### src/rtl/game_pkg.sv
// Shared types and constants for the two-player LED ping-pong game controller.
package game_pkg;

    typedef enum logic [2:0] {
        ST_IDLE  = 3'd0,
        ST_SERVE = 3'd1,
        ST_FLY   = 3'd2,
        ST_SCORE = 3'd3,
        ST_OVER  = 3'd4
    } state_t;

    localparam logic [3:0] LED_CTRL_SCORE = 4'b1000;
    localparam logic [3:0] LED_CTRL_SERVE = 4'b0100;
    localparam logic [3:0] LED_CTRL_BALL  = 4'b0010;
    localparam logic [3:0] LED_CTRL_BLINK = 4'b0001;
    localparam logic [3:0] LED_CTRL_OFF   = 4'b0000;

    localparam logic [5:0] BALL_LEFT  = 6'b000001;
    localparam logic [5:0] BALL_RIGHT = 6'b100000;
    localparam logic [5:0] BALL_NONE  = 6'b000000;

    localparam logic DIR_LEFT  = 1'b0;
    localparam logic DIR_RIGHT = 1'b1;

    function automatic logic [3:0] led_for(input state_t st);
        case (st)
            ST_SERVE: led_for = LED_CTRL_SERVE;
            ST_FLY:   led_for = LED_CTRL_BALL;
            ST_SCORE: led_for = LED_CTRL_SCORE;
            ST_OVER:  led_for = LED_CTRL_BLINK;
            default:  led_for = LED_CTRL_OFF;
        endcase
    endfunction

endpackage

### src/rtl/tick_gen.sv
// Game tick generator: counts 0..TICK_DIV and pulses tick on the last count.
module tick_gen #(
    parameter int TICK_DIV = 24_999_999
) (
    input  logic clk,
    input  logic rst_n,
    input  logic clr,
    output logic tick
);
    localparam int CNT_W = (TICK_DIV > 0) ? $clog2(TICK_DIV + 1) : 1;
    localparam logic [CNT_W-1:0] CNT_TOP = CNT_W'(TICK_DIV);

    logic [CNT_W-1:0] cnt_q, cnt_d;

    assign tick = (cnt_q == CNT_TOP);

    always_comb begin
        cnt_d = cnt_q + 1'b1;
        if (clr || tick) begin
            cnt_d = '0;
        end
    end

    always_ff @(posedge clk or negedge rst_n) begin
        if (!rst_n) begin
            cnt_q <= '0;
        end else begin
            cnt_q <= cnt_d;
        end
    end

endmodule

### src/rtl/game_ctrl.sv
// Ping-pong game controller: serve, ball flight with hit windows, scoring and game over.
module game_ctrl
    import game_pkg::*;
#(
    parameter int TICK_DIV    = 24_999_999,
    parameter int SCORE_TICKS = 4,
    parameter int WIN_POINTS  = 3
) (
    input  logic       clk,
    input  logic       rst_n,
    input  logic       start,
    input  logic       btn_l,
    input  logic       btn_r,
    output logic       right,
    output logic [3:0] score,
    output logic [5:0] s,
    output logic [3:0] led_control
);
    localparam int SC_W = (SCORE_TICKS > 1) ? $clog2(SCORE_TICKS) : 1;
    localparam logic [SC_W-1:0] SC_LAST = SC_W'(SCORE_TICKS - 1);
    localparam logic [1:0] WIN = 2'(WIN_POINTS);

    state_t          state_q, state_d;
    logic            right_q, right_d;
    logic [3:0]      score_q, score_d;
    logic [5:0]      s_q, s_d;
    logic [3:0]      led_q, led_d;
    logic            dir_q, dir_d;
    logic [SC_W-1:0] sc_cnt_q, sc_cnt_d;

    logic tick;
    logic tick_clr;
    logic in_window;
    logic hit;

    function automatic logic [1:0] sat_inc(input logic [1:0] pts);
        sat_inc = (pts < WIN) ? pts + 2'd1 : pts;
    endfunction

    tick_gen #(
        .TICK_DIV(TICK_DIV)
    ) u_tick_gen (
        .clk  (clk),
        .rst_n(rst_n),
        .clr  (tick_clr),
        .tick (tick)
    );

    // The receiver is whoever the ball is travelling toward; only their end is a window.
    assign in_window = (dir_q == DIR_LEFT) ? s_q[0] : s_q[5];
    assign hit       = (dir_q == DIR_LEFT) ? btn_l : btn_r;

    always_comb begin
        state_d  = state_q;
        right_d  = right_q;
        score_d  = score_q;
        s_d      = s_q;
        dir_d    = dir_q;
        sc_cnt_d = sc_cnt_q;

        case (state_q)
            ST_IDLE, ST_OVER: begin
                if (start) begin
                    score_d = 4'b0000;
                    right_d = 1'b1;
                    state_d = ST_SERVE;
                end
            end
            ST_SERVE: begin
                if (right_q && btn_r) begin
                    s_d     = BALL_RIGHT;
                    dir_d   = DIR_LEFT;
                    state_d = ST_FLY;
                end else if (!right_q && btn_l) begin
                    s_d     = BALL_LEFT;
                    dir_d   = DIR_RIGHT;
                    state_d = ST_FLY;
                end
            end
            ST_FLY: begin
                if (in_window && hit) begin
                    // Ball stays at the end until the next tick, then leaves.
                    dir_d = ~dir_q;
                end else if (tick) begin
                    if (in_window) begin
                        if (dir_q == DIR_LEFT) begin
                            score_d[1:0] = sat_inc(score_q[1:0]);
                            right_d      = 1'b1;
                        end else begin
                            score_d[3:2] = sat_inc(score_q[3:2]);
                            right_d      = 1'b0;
                        end
                        s_d      = BALL_NONE;
                        sc_cnt_d = '0;
                        state_d  = ST_SCORE;
                    end else if (dir_q == DIR_LEFT) begin
                        s_d = s_q >> 1;
                    end else begin
                        s_d = s_q << 1;
                    end
                end
            end
            ST_SCORE: begin
                if (tick) begin
                    if (sc_cnt_q == SC_LAST) begin
                        state_d = (score_q[3:2] == WIN || score_q[1:0] == WIN) ? ST_OVER : ST_SERVE;
                    end else begin
                        sc_cnt_d = sc_cnt_q + 1'b1;
                    end
                end
            end
            default: begin
                state_d = ST_IDLE;
            end
        endcase

        led_d    = led_for(state_d);
        tick_clr = (state_d != state_q) && (state_d == ST_FLY || state_d == ST_SCORE);
    end

    always_ff @(posedge clk or negedge rst_n) begin
        if (!rst_n) begin
            state_q  <= ST_IDLE;
            right_q  <= 1'b1;
            score_q  <= 4'b0000;
            s_q      <= BALL_NONE;
            led_q    <= LED_CTRL_OFF;
            dir_q    <= DIR_LEFT;
            sc_cnt_q <= '0;
        end else begin
            state_q  <= state_d;
            right_q  <= right_d;
            score_q  <= score_d;
            s_q      <= s_d;
            led_q    <= led_d;
            dir_q    <= dir_d;
            sc_cnt_q <= sc_cnt_d;
        end
    end

    assign right       = right_q;
    assign score       = score_q;
    assign s           = s_q;
    assign led_control = led_q;

endmodule

### config.mk
export PLATFORM = asap7
export DESIGN_NAME = game_ctrl
export DESIGN_NICKNAME = d
export VERILOG_FILES = /design/src/rtl/game_pkg.sv /design/src/rtl/tick_gen.sv /design/src/rtl/game_ctrl.sv
export SDC_FILE = /design/constraint.sdc
export NUM_CORES = 1
export LEC_CHECK = 0
export BUFFER_PORTS_ARGS = -buffer_cell BUFx2_ASAP7_75t_R
export CORE_MARGIN = 1
export CORE_UTILIZATION = 40
export CORNER = BC
export CTS_BUF_LIST = BUFx2_ASAP7_75t_R
export DETAILED_ROUTE_END_ITERATION = 16
export PLACE_DENSITY = 0.72
export SETUP_SLACK_MARGIN = 10.0
export SYNTH_ARGS = -nofsm -noshare
export SYNTH_HDL_FRONTEND = slang
export SYNTH_SLANG_ARGS = --single-unit
### constraint.sdc
# times in ps, capacitances in fF
create_clock -name clk -period 273 [get_ports clk]
set_input_delay 13.65 -clock clk [delete_from_list [all_inputs] [get_ports clk]]
set_output_delay 13.65 -clock clk [all_outputs]
set_load 5 [all_outputs]
# Word level (Yosys, flattened, before mapping)
# Cells that the tools add are included.
dict set report word_totals {
  ff_bits 46
  input_bits 5
  out_inout_bits 15
  word_cells 106
}
dict set report op_classes {
  add_sub_neg 4
  order_cmp 2
  n_eq_ne 25
  muxes 46
  n_bitwise 1
  reduce_logical 19
}
# cell count
set op_table {}
lappend op_table {{$mux 6} 6}
lappend op_table {{$mux 3} 9}
lappend op_table {{$add 25x1->25 const B} 1}
lappend op_table {{$eq 25x25->1 const B} 1}
lappend op_table {{$mux 25} 1}
lappend op_table {{$mux 2} 9}
lappend op_table {{$ne 2x2->1 const B} 9}
lappend op_table {{$mux 4} 4}
lappend op_table {{$pmux 4 s4} 1}
lappend op_table {{$reduce_and 7->1} 2}
lappend op_table {{$eq 3x2->1 const B} 4}
lappend op_table {{$pmux 3 s4} 1}
lappend op_table {{$pmux 6 s2} 1}
lappend op_table {{$mux 1} 10}
lappend op_table {{$pmux 4 s2} 1}
lappend op_table {{$add 2x1->2 const B} 3}
lappend op_table {{$eq 2x2->1 const B} 3}
lappend op_table {{$eq 3x1->1 const B} 2}
lappend op_table {{$eq 3x3->1 const B} 2}
lappend op_table {{$reduce_and 6->1} 1}
lappend op_table {{$reduce_bool 2->1} 3}
lappend op_table {{$reduce_and 5->1} 1}
lappend op_table {{$logic_and 1x1->1} 4}
lappend op_table {{$lt 2x2->1 const B} 2}
lappend op_table {{other kinds (12)} 16}

# Logic depth before layout (Yosys ltp)
# Gate-level depths: netlist (run 1).
dict set report logic_depth {
  ltp_word 11
  depth_mapped 8
  ltp_nobuf 6
}

# Modules after synthesis
# Synthesis (run 1) repeated with hierarchy kept, for this count alone.
dict set report hier_totals {
  cells_unflattened 264
  area_unflattened_um2 37.791
}
# mod instances cells_per_inst area_per_inst_um2 seq_area_each_um2
set by_module_without_submodules {}
lappend by_module_without_submodules {tick_gen 1 134 20.325 9.477}
lappend by_module_without_submodules {game_ctrl 1 130 17.467 7.582}

# Worst setup path after synthesis (run 1)
# OpenSTA, ideal clock, no wires.
dict set report synth_timing {
  kind {reg-to-reg}
  from {register u_tick_gen.cnt_q[0]}
  to {register u_tick_gen.cnt_q[22]}
  setup_ps 14.9
  arrival_ps 251.1
  required_time_ps 258.1
  path_slack_ps 7.0
  stages_incl_launch_ff 8
  n_path_buf 1
  period_less_slack_ps 266.0
  cell_sequence {DFFASRHQNx1 OR5x1 BUFx3 OR5x2 OR3x2 OR4x1 OAI21x1 AND4x2}
}
dict set report synth_between {
  elab_chain_len 9
  elab_cells_between_ends 13
  cone_classes {add/sub (1); eq/ne (4); mux (5); reduce/logical (3)}
}
# element line_no
set synth_rtl {}
lappend synth_rtl {{start, declared} tick_gen.sv:13} ;# logic [CNT_W-1:0] cnt_q, cnt_d;
lappend synth_rtl {{start signal, assigned} tick_gen.sv:28} ;# cnt_q <= cnt_d;
lappend synth_rtl {{$eq 25x25->1} tick_gen.sv:15} ;# assign tick = (cnt_q == CNT_TOP);
lappend synth_rtl {{$mux 3} game_ctrl.sv:84} ;# end else if (tick) begin
lappend synth_rtl {{$mux 3} game_ctrl.sv:81} ;# if (in_window && hit) begin
lappend synth_rtl {{$pmux 3 s4} game_ctrl.sv:61} ;# case (state_q)
lappend synth_rtl {{$eq 3x2->1} game_ctrl.sv:118} ;# tick_clr = (state_d != state_q) && (state_d == ST_FLY || state_d == ST_SCORE);
lappend synth_rtl {{$logic_or 1x1->1} game_ctrl.sv:118}
lappend synth_rtl {{$logic_and 1x1->1} game_ctrl.sv:118}
lappend synth_rtl {{$logic_or 1x1->1} tick_gen.sv:19} ;# if (clr || tick) begin
lappend synth_rtl {{$mux 25 *} tick_gen.sv:19}
lappend synth_rtl {{named net u_tick_gen.cnt_d[22]} tick_gen.sv:13}
# Mark *: on every way through the listed nets, which the timed path passes. The rest lies on a longest branch.
# A chain may end at the register's enable or synchronous reset.

# Worst setup path after layout (run 1)
dict set report layout_timing {
  from {register u_tick_gen.cnt_q[2]}
  to {register u_tick_gen.cnt_q[22]}
}
# The elaborated chain is that of the path after synthesis.

==> results of run 1 <==
-- per-stage QoR --
step	cell area (µm²)	power (mW)	cells
after floorplan	37.6	0.172	295
after global placement	41.1	0.179	382
after detailed placement	41.1	0.179	382
after CTS	41.8	0.288	392
after global routing	41.8	0.295	392
final	41.8	0.286	392
-- cell type report --
type                    instances  area (µm²)  share of cell area (%)
tie cells                      45        1.97                    4.71
clock buffers                   6       0.437                    1.05
repair buffers                 29        2.23                    5.33
flip-flops and latches         45        17.1                    40.8
multi-input cells             165        16.6                    39.7
well taps                      68        1.98                    4.74
inverters                      32        1.40                    3.35
clock inverters                 2       0.131                   0.314
-- per-layer routing --
metal  part of all wire, %  up-vias
M7                       0        -
M3                      52      132
M1                       -      961
M4                     9.0       16
M6                       0        0
M2                      37     1399
M5                     1.8        0
-- registers in the layout, indices dropped and copies added (netlist names) --
signal	cells
u_tick_gen.cnt_q	25
s	6
led_control	4
score	4
sc_cnt_q	2
state_q	2
dir_q	1
right	1
-- cell usage in the layout (no fill, tap or decap), types with 2 or more instances in the layout --
cell,synthesis,routed
BUFx3,1,8
NAND2x1,19,19
AND2x2,11,11
AOI21x1,2,2
OA21x2,9,9
XNOR2x2,7,7
INVx1,32,32
OR3x1,16,16
OR5x1,3,3
AND3x1,17,17
DFFASRHQNx1,45,45
OAI21x1,10,10
BUFx2,7,27
OR2x2,9,9
AND4x1,12,12
AO21x1,8,8
TIEHIx1,1,45
AO22x1,3,3
AND5x1,3,3
OA211x2,2,2
NOR2x1,17,17
OR4x1,5,5
AO32x1,3,3
-- kinds of logic after synthesis --
kind of cell	after synthesis
other cells	1
buf+inv	40
simple gates	117
flops	45
xor+xnor	7
compound gates	41
-- power groups by stage --
stage	combinational, mW	sequential [mW]	clock (mW)
3_3_place_gp	0.0139	0.165	0
5_1_grt	0.0157	0.159	0.120
3_5_place_dp	0.0139	0.165	0
2_1_floorplan	0.00731	0.165	0
4_1_cts	0.0146	0.159	0.114
6_report	0.0147	0.159	0.112
-- worst reg2reg max path: cells and delay by family, from the launching register on --
kind	cells	stage delay, ps
simple gates	5	178
flops	1	53
compound gates	1	11
-- how the worst max path moves through the flow --
stage                                           endpoint  slack (ps)  cells after the start
after CTS                 u_tick_gen.cnt_q[22]$_DFF_PN0_          18                      6
after global placement    u_tick_gen.cnt_q[22]$_DFF_PN0_          28                      6
after global routing      u_tick_gen.cnt_q[22]$_DFF_PN0_          12                      6
after floorplan           u_tick_gen.cnt_q[22]$_DFF_PN0_          11                      7
after detailed placement  u_tick_gen.cnt_q[22]$_DFF_PN0_          24                      6
final                     u_tick_gen.cnt_q[22]$_DFF_PN0_          18                      6
==> run summary, run 1 <==
Inserted Diodes -> 0
M4 capacity usage during global routing -> 1.47%
synthesized-area fraction occupied by adder cells -> 0%
number of DRC violations after detailed routing -> 0
Global Route Usage Sum -> 5.76%
Critical Path End Type -> flop
register bit total from synthesis -> 45
cell family contributing the most delay on the critical path -> simple AND/OR/NAND/NOR gates
Arr. time, crit path -> 282 ps
Buf+Inv Stages, Crit Path -> 0
layout overhead on the synthesized area -> 17.1%
launching element type of the critical path -> flop
max_cap viols -> 0
fill cell count -> 436
GRT Max-Usage Layer -> M2
Worst R2R Path Depth -> 6
cell type with the highest aggregate area in the netlist -> DFFASRHQNx1
xor-xnor portion of the synthesized cell area -> 3.14%
register area share after synthesis -> 47.8%
drt total wl -> 612 µm
count of nets left with antenna violations after detail routing -> 0
M4 WL -> 55 µm
Post-Syn Area per Cell -> 0.142 µm²
master cell of the clock root buffer -> BUFx2
share of total power in the clock network -> 39.3%
asr flop ratio synth -> 100%
First DRT Iteration DRCs -> 49
period utilisation layout -> 93.4%
register share of total power -> 55.6%
clock slew at the register clock pins of the worst setup and hold paths -> 31 ps
CP max FO -> 6
post-route minimum period -> 255 ps
M3 Use GR -> 12.1%
total gr overflow -> 0
ratio of cells with drive above 1 in the final layout -> 24.7%
Num Clock Sinks -> 45
source of the worst register-to-register timing path -> u_tick_gen.cnt_q[2]$_DFF_PN0_
clock tree from TritonCTS -> done
sum of M3 wire segment lengths after detailed routing -> 318 µm
predominant post-synthesis flop cell -> DFFASRHQNx1
setup TNS -> 0 ps
clock latency of the later-clocked register in the worst-skew pair -> 41 ps
largest net degree at the start of global routing -> 46
static power due to leakage -> 22.3 nW
H-Tree Depth -> 2
die height -> 11.4 µm
share of the synthesized area in the top cell type -> 47.8%
CTS hold repair buffers -> 2
worst setup margin -> 18.0 ps
internal reg-to-reg setup slack -> 18 ps
worst ir drop on vdd -> 2170 µV
Area contributors post-synth -> DFFASRHQNx1, NAND2x1, AND3x1, NOR2x1, INVx1
critical-path cell with the highest stage delay -> DFFASRHQNx1
simple logic cell fraction of the synthesized area -> 30.5%
M2 wire length -> 227 µm
Worst Setup Slack post-DPL -> 24.2 ps
Cell Int Power -> 0.194 mW
count of boundary I/O pins -> 20
worst setup path start -> u_tick_gen.cnt_q[2]$_DFF_PN0_
Via-to-Cell Ratio -> 6.40
iteration count of the initial detailed-routing pass -> 2
number of buffers added for setup after CTS -> 0
summed instance area of the synthesized netlist -> 35.7 µm²
power density relative to cell area -> 6850 mW/mm²
final number of hold-violating endpoints -> 0
number of port buffers -> 19
most common cell in the netlist -> DFFASRHQNx1
max-slew violations -> 0
routed wire length per instance -> 1.56 µm
overall via count from detail_route -> 2,508
net switching component of the power -> 0.0919 mW
worst r2r dst -> u_tick_gen.cnt_q[22]$_DFF_PN0_
M2 capacity usage during global routing -> 13.2%
area fraction in compound gates after synthesis -> 12.9%
class of the most critical setup path -> reg -> reg
outcome -> complete, no violations
combinational cell fraction of total power -> 5.1%
Final nets -> 328
number of warning messages in the yosys log -> 1
library cells used by synthesis -> 32
net switching fraction of the power -> 32.1%
final count of negative-setup-slack endpoints -> 0
sum of net half-perimeters after detailed placement -> 456 µm
initial core utilization -> 41.4%
core occupancy in the finished layout -> 48.5%
maximum clock frequency -> 3920 MHz
setup repair after global routing missed its margin -> no
slew at the pin closest to its max-slew limit -> 153 ps
number of rows in the core area -> 34
worst rel slew slack -> 52.1%
class of the tightest hold or removal check -> in -> async
critical path required time -> 300 ps
Mapped Cells -> 251
width of the die -> 11.4 µm
clock tree skew after final layout -> 5.18 ps
worst slack on hold paths -> 5.40 ps
maximum number of buffers from clock root to sink -> 2
CP cell instances -> OR5x1 -> OR5x2 -> OR3x2 -> OR4x1 -> OAI21x1 -> AND4x2
GP Congestion -> 0.517
main combinational cell family by area after synthesis -> simple AND/OR/NAND/NOR gates
Post-synth top cells -> DFFASRHQNx1, INVx1, NAND2x1
number of buffers added by the clock tree synthesis step -> 5
largest stage delay on the critical path -> 53 ps
floorplan die area -> 131 µm²
core area -> 86.3 µm²
quantity of gates resized following cts -> 0
number of global-route vias before repair -> 2,260
global-route wire length before repair -> 1020 µm
No activity file was read; power rests on OpenSTA's default activity.
==> run 2, diff against run 1 <==
--- a/config.mk
+++ b/config.mk
@@ -11,6 +11,7 @@
 export CORNER = BC
 export CTS_BUF_LIST = BUFx2_ASAP7_75t_R
 export DETAILED_ROUTE_END_ITERATION = 16
+export MAX_ROUTING_LAYER = M5
 export PLACE_DENSITY = 0.72
 export SETUP_SLACK_MARGIN = 10.0
 export SYNTH_ARGS = -nofsm -noshare
==> run 2 against run 1 <==
- final cell count stayed put
- die area stayed put
- first-iteration DRC count is 20% higher
- critical path depth stayed put
- hold slack better by 1.3 ps
- via count stayed put
==> run summary, run 2 (synthesis gave the netlist of run 1 again) <==
clock slew at the register clock pins of the worst setup and hold paths -> 31 ps (about the same)
critical path required time -> 300 ps (about the same)
clock tree from TritonCTS -> done
fill cell count -> 455 (+4.4%)
Critical Path End Type -> flop
Worst R2R Path Depth -> 6 (unchanged)
total gr overflow -> 0 (unchanged)
First DRT Iteration DRCs -> 59 (+20%)
maximum clock frequency -> 3910 MHz (-0.17%)
number of flip-flops under the largest register name -> 25 (unchanged)
Global Route Usage Sum -> 7.74% (+2.0 points)
largest net degree at the start of global routing -> 46 (unchanged)
power density relative to cell area -> 6770 mW/mm² (-1.2%)
number of DRC violations after detailed routing -> 0 (unchanged)
number of global-route vias before repair -> 2,322 (+2.7%)
Via-to-Cell Ratio -> 6.40 (unchanged)
worst r2r dst -> u_tick_gen.cnt_q[22]$_DFF_PN0_
number of buffers added by the clock tree synthesis step -> 5 (unchanged)
core occupancy in the finished layout -> 48.4% (about the same)
maximum number of buffers from clock root to sink -> 2 (unchanged)
master cell of the clock root buffer -> BUFx2
initial core utilization -> 41.4% (unchanged)
Inserted Diodes -> 0 (unchanged)
total area of sequential cells -> 17.1 µm² (unchanged)
sum of net half-perimeters after detailed placement -> 472 µm (+3.5%)
top library cells by usage in the layout, fill and taps aside -> DFFASRHQNx1, TIEHIx1, INVx1
period utilisation layout -> 93.6% (+0.16 points)
routed wire length per instance -> 1.62 µm (+3.9%)
post-route minimum period -> 255 ps (+0.447 ps)
static power due to leakage -> 22.3 nW (-0.12%)
M2 wire length -> 245 µm (+7.9%)
die height -> 11.4 µm (unchanged)
class of the tightest hold or removal check -> in -> reg
M4 WL -> 46 µm (-16%)
max-slew violations -> 0 (unchanged)
outcome -> complete, no violations
source of the worst register-to-register timing path -> u_tick_gen.cnt_q[2]$_DFF_PN0_
largest register by flop count -> u_tick_gen.cnt_q
number of cells on the worst hold path -> 4
sum of M3 wire segment lengths after detailed routing -> 330 µm (+3.8%)
global-route wire length before repair -> 1040 µm (+2.2%)
clock latency of the later-clocked register in the worst-skew pair -> 41 ps (about the same)
final count of negative-setup-slack endpoints -> 0 (unchanged)
quantity of gates resized following cts -> 0 (unchanged)
multi-input logic area -> 16.6 µm² (unchanged)
class of the most critical setup path -> reg -> reg
Final nets -> 328 (unchanged)
overall via count from detail_route -> 2,508 (unchanged)
Arr. time, crit path -> 282 ps (about the same)
slew at the pin closest to its max-slew limit -> 147 ps (-6.15 ps)
Num Clock Sinks -> 45 (unchanged)
final cell area excluding filler cells -> 41.8 µm² (about the same)
number of port buffers -> 19 (unchanged)
worst rel slew slack -> 54.1% (+1.9 points)
worst ir drop on vdd -> 1990 µV (-8.5%)
Critical Path Sink -> u_tick_gen.cnt_q[22]$_DFF_PN0_
count of boundary I/O pins -> 20 (unchanged)
width of the die -> 11.4 µm (unchanged)
Cells after DPL -> 382 (unchanged)
launching element type of the critical path -> flop
max_cap viols -> 0 (unchanged)
GP Congestion -> 0.573 (+11%)
floorplan die area -> 131 µm² (unchanged)
count of nets left with antenna violations after detail routing -> 0 (unchanged)
cell area after placement -> 41.1 µm² (unchanged)
iteration count of the initial detailed-routing pass -> 3 (+1)
worst setup path start -> u_tick_gen.cnt_q[2]$_DFF_PN0_
layout overhead on the synthesized area -> 17.0% (about the same)
post-route insts no fill -> 392 (unchanged)
drt total wl -> 636 µm (+3.9%)
internal reg-to-reg setup slack -> 18 ps (about the same)
setup repair after global routing missed its margin -> no
number of rows in the core area -> 34 (unchanged)
setup TNS -> 0 ps (unchanged)
core area -> 86.3 µm² (unchanged)
final number of hold-violating endpoints -> 0 (unchanged)
CP max FO -> 6 (unchanged)
clock tree skew after final layout -> 4.43 ps (-0.746 ps)
ratio of cells with drive above 1 in the final layout -> 24.7% (unchanged)
worst slack on hold paths -> 6.71 ps (+1.31 ps)
H-Tree Depth -> 2 (unchanged)
## run 2: cell count changes in the layout (fill, tap and decap cells not counted)
cell,delta
BUFx2,-1
INVx2,+2
INVx3,-1
## run 2: how the worst min path moves through the flow
stage	start	end
global placement	start	led_control[0]$_DFF_PN0_
detailed placement	start	led_control[0]$_DFF_PN0_
global route	start	led_control[0]$_DFF_PN0_
finish	start	led_control[0]$_DFF_PN0_
CTS	start	led_control[0]$_DFF_PN0_
floorplan	rst_n	right$_DFFE_PN1P_
## run 2: cell type report
| type | count | share of cell area [%] |
|---|---|---|
| Clock buffer | 5 | 0.872 |
| Clock inverter | 3 | 0.419 |
| Inverter | 32 | 3.35 |
| Multi-Input combinational cell | 165 | 39.7 |
| Sequential cell | 45 | 40.8 |
| Tap cell | 68 | 4.75 |
| Tie cell | 45 | 4.71 |
| Timing Repair Buffer | 29 | 5.34 |
## run 2: stage by stage
stage	setup slack [ps]	power, mW
floorplan	10.8	0.172
global placement	27.7	0.179
detailed placement	24.4	0.179
CTS	18.2	0.285
global route	11.1	0.293
finish	17.5	0.283
## run 2: power by group
group	switching [mW]	internal, mW	leakage [nW]
clock	0.0800	0.0287	0.315
combinational	0.0125	0.00226	17.0
sequential	0	0.159	4.95
total	0.0926	0.190	22.3
## run 2: metal layers
layer,vias up,track usage (%),share of wire [%]
M6,0,-,0
M4,14,1.29,7.2
M1,961,-,-
M3,109,12.4,52
M5,0,1.68,2.2
M7,-,-,0
M2,1424,13.6,39
## run 2: what timing repair did
item                      in CTS  in global routing
setup buffers                  0                  0
hold buffers                   2                  0
hold endpoints to repair       6                  0
## run 2: critical path: stages, from the launching register on
cell         delay [ps]
DFFASRHQNx1          53
OR5x1                44
OR5x2                42
OR3x2                32
OR4x1                33
OAI21x1              11
AND4x2               26
==> run 3, diff against run 2 <==
--- a/config.mk
+++ b/config.mk
@@ -6,13 +6,15 @@
 export NUM_CORES = 1
 export LEC_CHECK = 0
 export BUFFER_PORTS_ARGS = -buffer_cell BUFx2_ASAP7_75t_R
+export CELL_PAD_IN_SITES_DETAIL_PLACEMENT = 0
+export CELL_PAD_IN_SITES_GLOBAL_PLACEMENT = 1
 export CORE_MARGIN = 1
 export CORE_UTILIZATION = 40
 export CORNER = BC
 export CTS_BUF_LIST = BUFx2_ASAP7_75t_R
 export DETAILED_ROUTE_END_ITERATION = 16
 export MAX_ROUTING_LAYER = M5
-export PLACE_DENSITY = 0.72
+export PLACE_DENSITY = 0.83
 export SETUP_SLACK_MARGIN = 10.0
 export SYNTH_ARGS = -nofsm -noshare
 export SYNTH_HDL_FRONTEND = slang
==> run 3 against run 2 <==
- clock-buffer cell count increased by 1
- first-iteration DRC count decreased by 36%
- final cell count unchanged
- critical path type unchanged
- largest cell class unchanged
- highest routed layer unchanged
==> run summary, run 3 (synthesis gave the netlist of run 1 again) <==
outcome -> complete, no violations
total area of sequential cells -> 17.1 µm² (unchanged)
overall via count from detail_route -> 2,495 (-0.52%)
class of the most critical setup path -> reg -> reg
number of port buffers -> 19 (unchanged)
core occupancy in the finished layout -> 48.5% (about the same)
Arr. time, crit path -> 284 ps (about the same)
CP max FO -> 6 (unchanged)
sum of net half-perimeters after detailed placement -> 465 µm (-1.5%)
CP cell instances -> OR5x1 -> OR5x2 -> OR3x2 -> OR4x1 -> OAI21x1 -> AND4x2
final count of negative-setup-slack endpoints -> 0 (unchanged)
worst setup margin -> 19.1 ps (+1.54 ps)
core area -> 86.3 µm² (unchanged)
largest stage delay on the critical path -> 53 ps (about the same)
max-slew violations -> 0 (unchanged)
clock tree from TritonCTS -> done
floorplan die area -> 131 µm² (unchanged)
class of the tightest hold or removal check -> in -> reg
clock slew at the register clock pins of the worst setup and hold paths -> 30 ps (about the same)
M4 WL -> 37 µm (-20%)
maximum clock frequency -> 3940 MHz (+0.61%)
ratio of cells with drive above 1 in the final layout -> 24.7% (unchanged)
worst ir drop on vdd -> 2170 µV (+9.2%)
number of buffers added by the clock tree synthesis step -> 5 (unchanged)
Worst Setup Slack post-DPL -> 24.3 ps (-0.161 ps)
clock latency of the later-clocked register in the worst-skew pair -> 41 ps (about the same)
critical path required time -> 303 ps (+3 ps)
First DRT Iteration DRCs -> 38 (-36%)
fill cell count -> 454 (-0.22%)
M2 wire length -> 262 µm (+6.9%)
die height -> 11.4 µm (unchanged)
critical-path cell with the highest stage delay -> DFFASRHQNx1
Via-to-Cell Ratio -> 6.36 (-0.52%)
Inserted Diodes -> 0 (unchanged)
routed wire length per instance -> 1.63 µm (+0.31%)
Cells after DPL -> 382 (unchanged)
count of boundary I/O pins -> 20 (unchanged)
worst slack on hold paths -> 6.55 ps (-0.162 ps)
post-route minimum period -> 254 ps (-1.54 ps)
setup TNS -> 0 ps (unchanged)
post-route insts no fill -> 392 (unchanged)
final number of hold-violating endpoints -> 0 (unchanged)
Global Route Usage Sum -> 7.94% (+0.20 points)
setup repair after global routing missed its margin -> no
largest register by flop count -> u_tick_gen.cnt_q
global-route wire length before repair -> 1070 µm (+3.1%)
GP Congestion -> 0.561 (-2.1%)
Buf+Inv Stages, Crit Path -> 0 (unchanged)
sum of M3 wire segment lengths after detailed routing -> 327 µm (-0.91%)
count of nets left with antenna violations after detail routing -> 0 (unchanged)
max_cap viols -> 0 (unchanged)
cell family contributing the most delay on the critical path -> simple AND/OR/NAND/NOR gates
Critical Path End Type -> flop
power density relative to cell area -> 6830 mW/mm² (+0.95%)
master cell of the clock root buffer -> BUFx2
top library cells by usage in the layout, fill and taps aside -> DFFASRHQNx1, TIEHIx1, INVx1
number of global-route vias before repair -> 2,340 (+0.78%)
iteration count of the initial detailed-routing pass -> 2 (-1)
static power due to leakage -> 22.3 nW (about the same)
initial core utilization -> 41.4% (unchanged)
maximum number of buffers from clock root to sink -> 2 (unchanged)
total gr overflow -> 0 (unchanged)
number of flip-flops under the largest register name -> 25 (unchanged)
period utilisation layout -> 93.0% (-0.56 points)
Final nets -> 328 (unchanged)
number of DRC violations after detailed routing -> 0 (unchanged)
largest net degree at the start of global routing -> 46 (unchanged)
number of rows in the core area -> 34 (unchanged)
layout overhead on the synthesized area -> 17.1% (about the same)
drt total wl -> 638 µm (+0.31%)
H-Tree Depth -> 2 (unchanged)
Num Clock Sinks -> 45 (unchanged)
worst rel slew slack -> 53.0% (-1.1 points)
slew at the pin closest to its max-slew limit -> 150 ps (+3.45 ps)
width of the die -> 11.4 µm (unchanged)
clock tree skew after final layout -> 4.64 ps (+0.205 ps)
multi-input logic area -> 16.6 µm² (unchanged)
quantity of gates resized following cts -> 0 (unchanged)
launching element type of the critical path -> flop
==> run 3: area by class of cell <==
cell class | count | share of cell area [%]
Timing Repair Buffer | 29 | 5.34
Multi-Input combinational cell | 165 | 39.7
Sequential cell | 45 | 40.8
Tie cell | 45 | 4.71
Tap cell | 68 | 4.74
Clock inverter | 2 | 0.279
Clock buffer | 6 | 1.05
Inverter | 32 | 3.35
==> run 3: per-stage QoR <==
| stage | area (µm²) | total power, mW |
|---|---|---|
| after floorplan | 37.6 | 0.172 |
| after global placement | 41.1 | 0.179 |
| after detailed placement | 41.1 | 0.179 |
| after CTS | 41.8 | 0.288 |
| after global routing | 41.8 | 0.295 |
| final | 41.8 | 0.286 |
==> run 3: final timing paths <==
kind	from	end	slack (ps)	cells after the start
hold / removal	start	led_control[0]$_DFF_PN0_	7	4
setup / recovery	u_tick_gen.cnt_q[2]$_DFF_PN0_	u_tick_gen.cnt_q[22]$_DFF_PN0_	19	6
hold reg to reg	sc_cnt_q[1]$_DFFE_PN0P_	sc_cnt_q[1]$_DFFE_PN0P_	45	1
min in group asynchronous	rst_n	score[2]$_DFFE_PN0P_	8	2
max in group asynchronous	rst_n	right$_DFFE_PN1P_	211	2
setup reg to reg	u_tick_gen.cnt_q[2]$_DFF_PN0_	u_tick_gen.cnt_q[22]$_DFF_PN0_	19	6
==> run 3: worst reg2reg max path, stage delays in order (launching register included) <==
cell and delay (ps):
DFFASRHQNx1 53, OR5x1 44, OR5x2 43, OR3x2 32, OR4x1 33, OAI21x1 11, AND4x2 26
==> run 3: layer usage <==
layer  part of all wire (%)  GRT usage, %
M3                       51          12.7
M4                      5.8          1.56
M7                        0             -
M6                        0             -
M2                       41          14.0
M5                      1.7          1.37
==> run 3: power breakdown <==
group,internal [mW],switching [mW],total (mW)
combinational,0.00226,0.0125,0.0148
clock,0.0321,0.0795,0.112
sequential,0.159,0,0.159
total,0.194,0.0920,0.286
==> run 3: timing repair <==
item,in CTS,in global routing
setup buffers,0,0
hold endpoints to repair,4,0
hold buffers,2,0
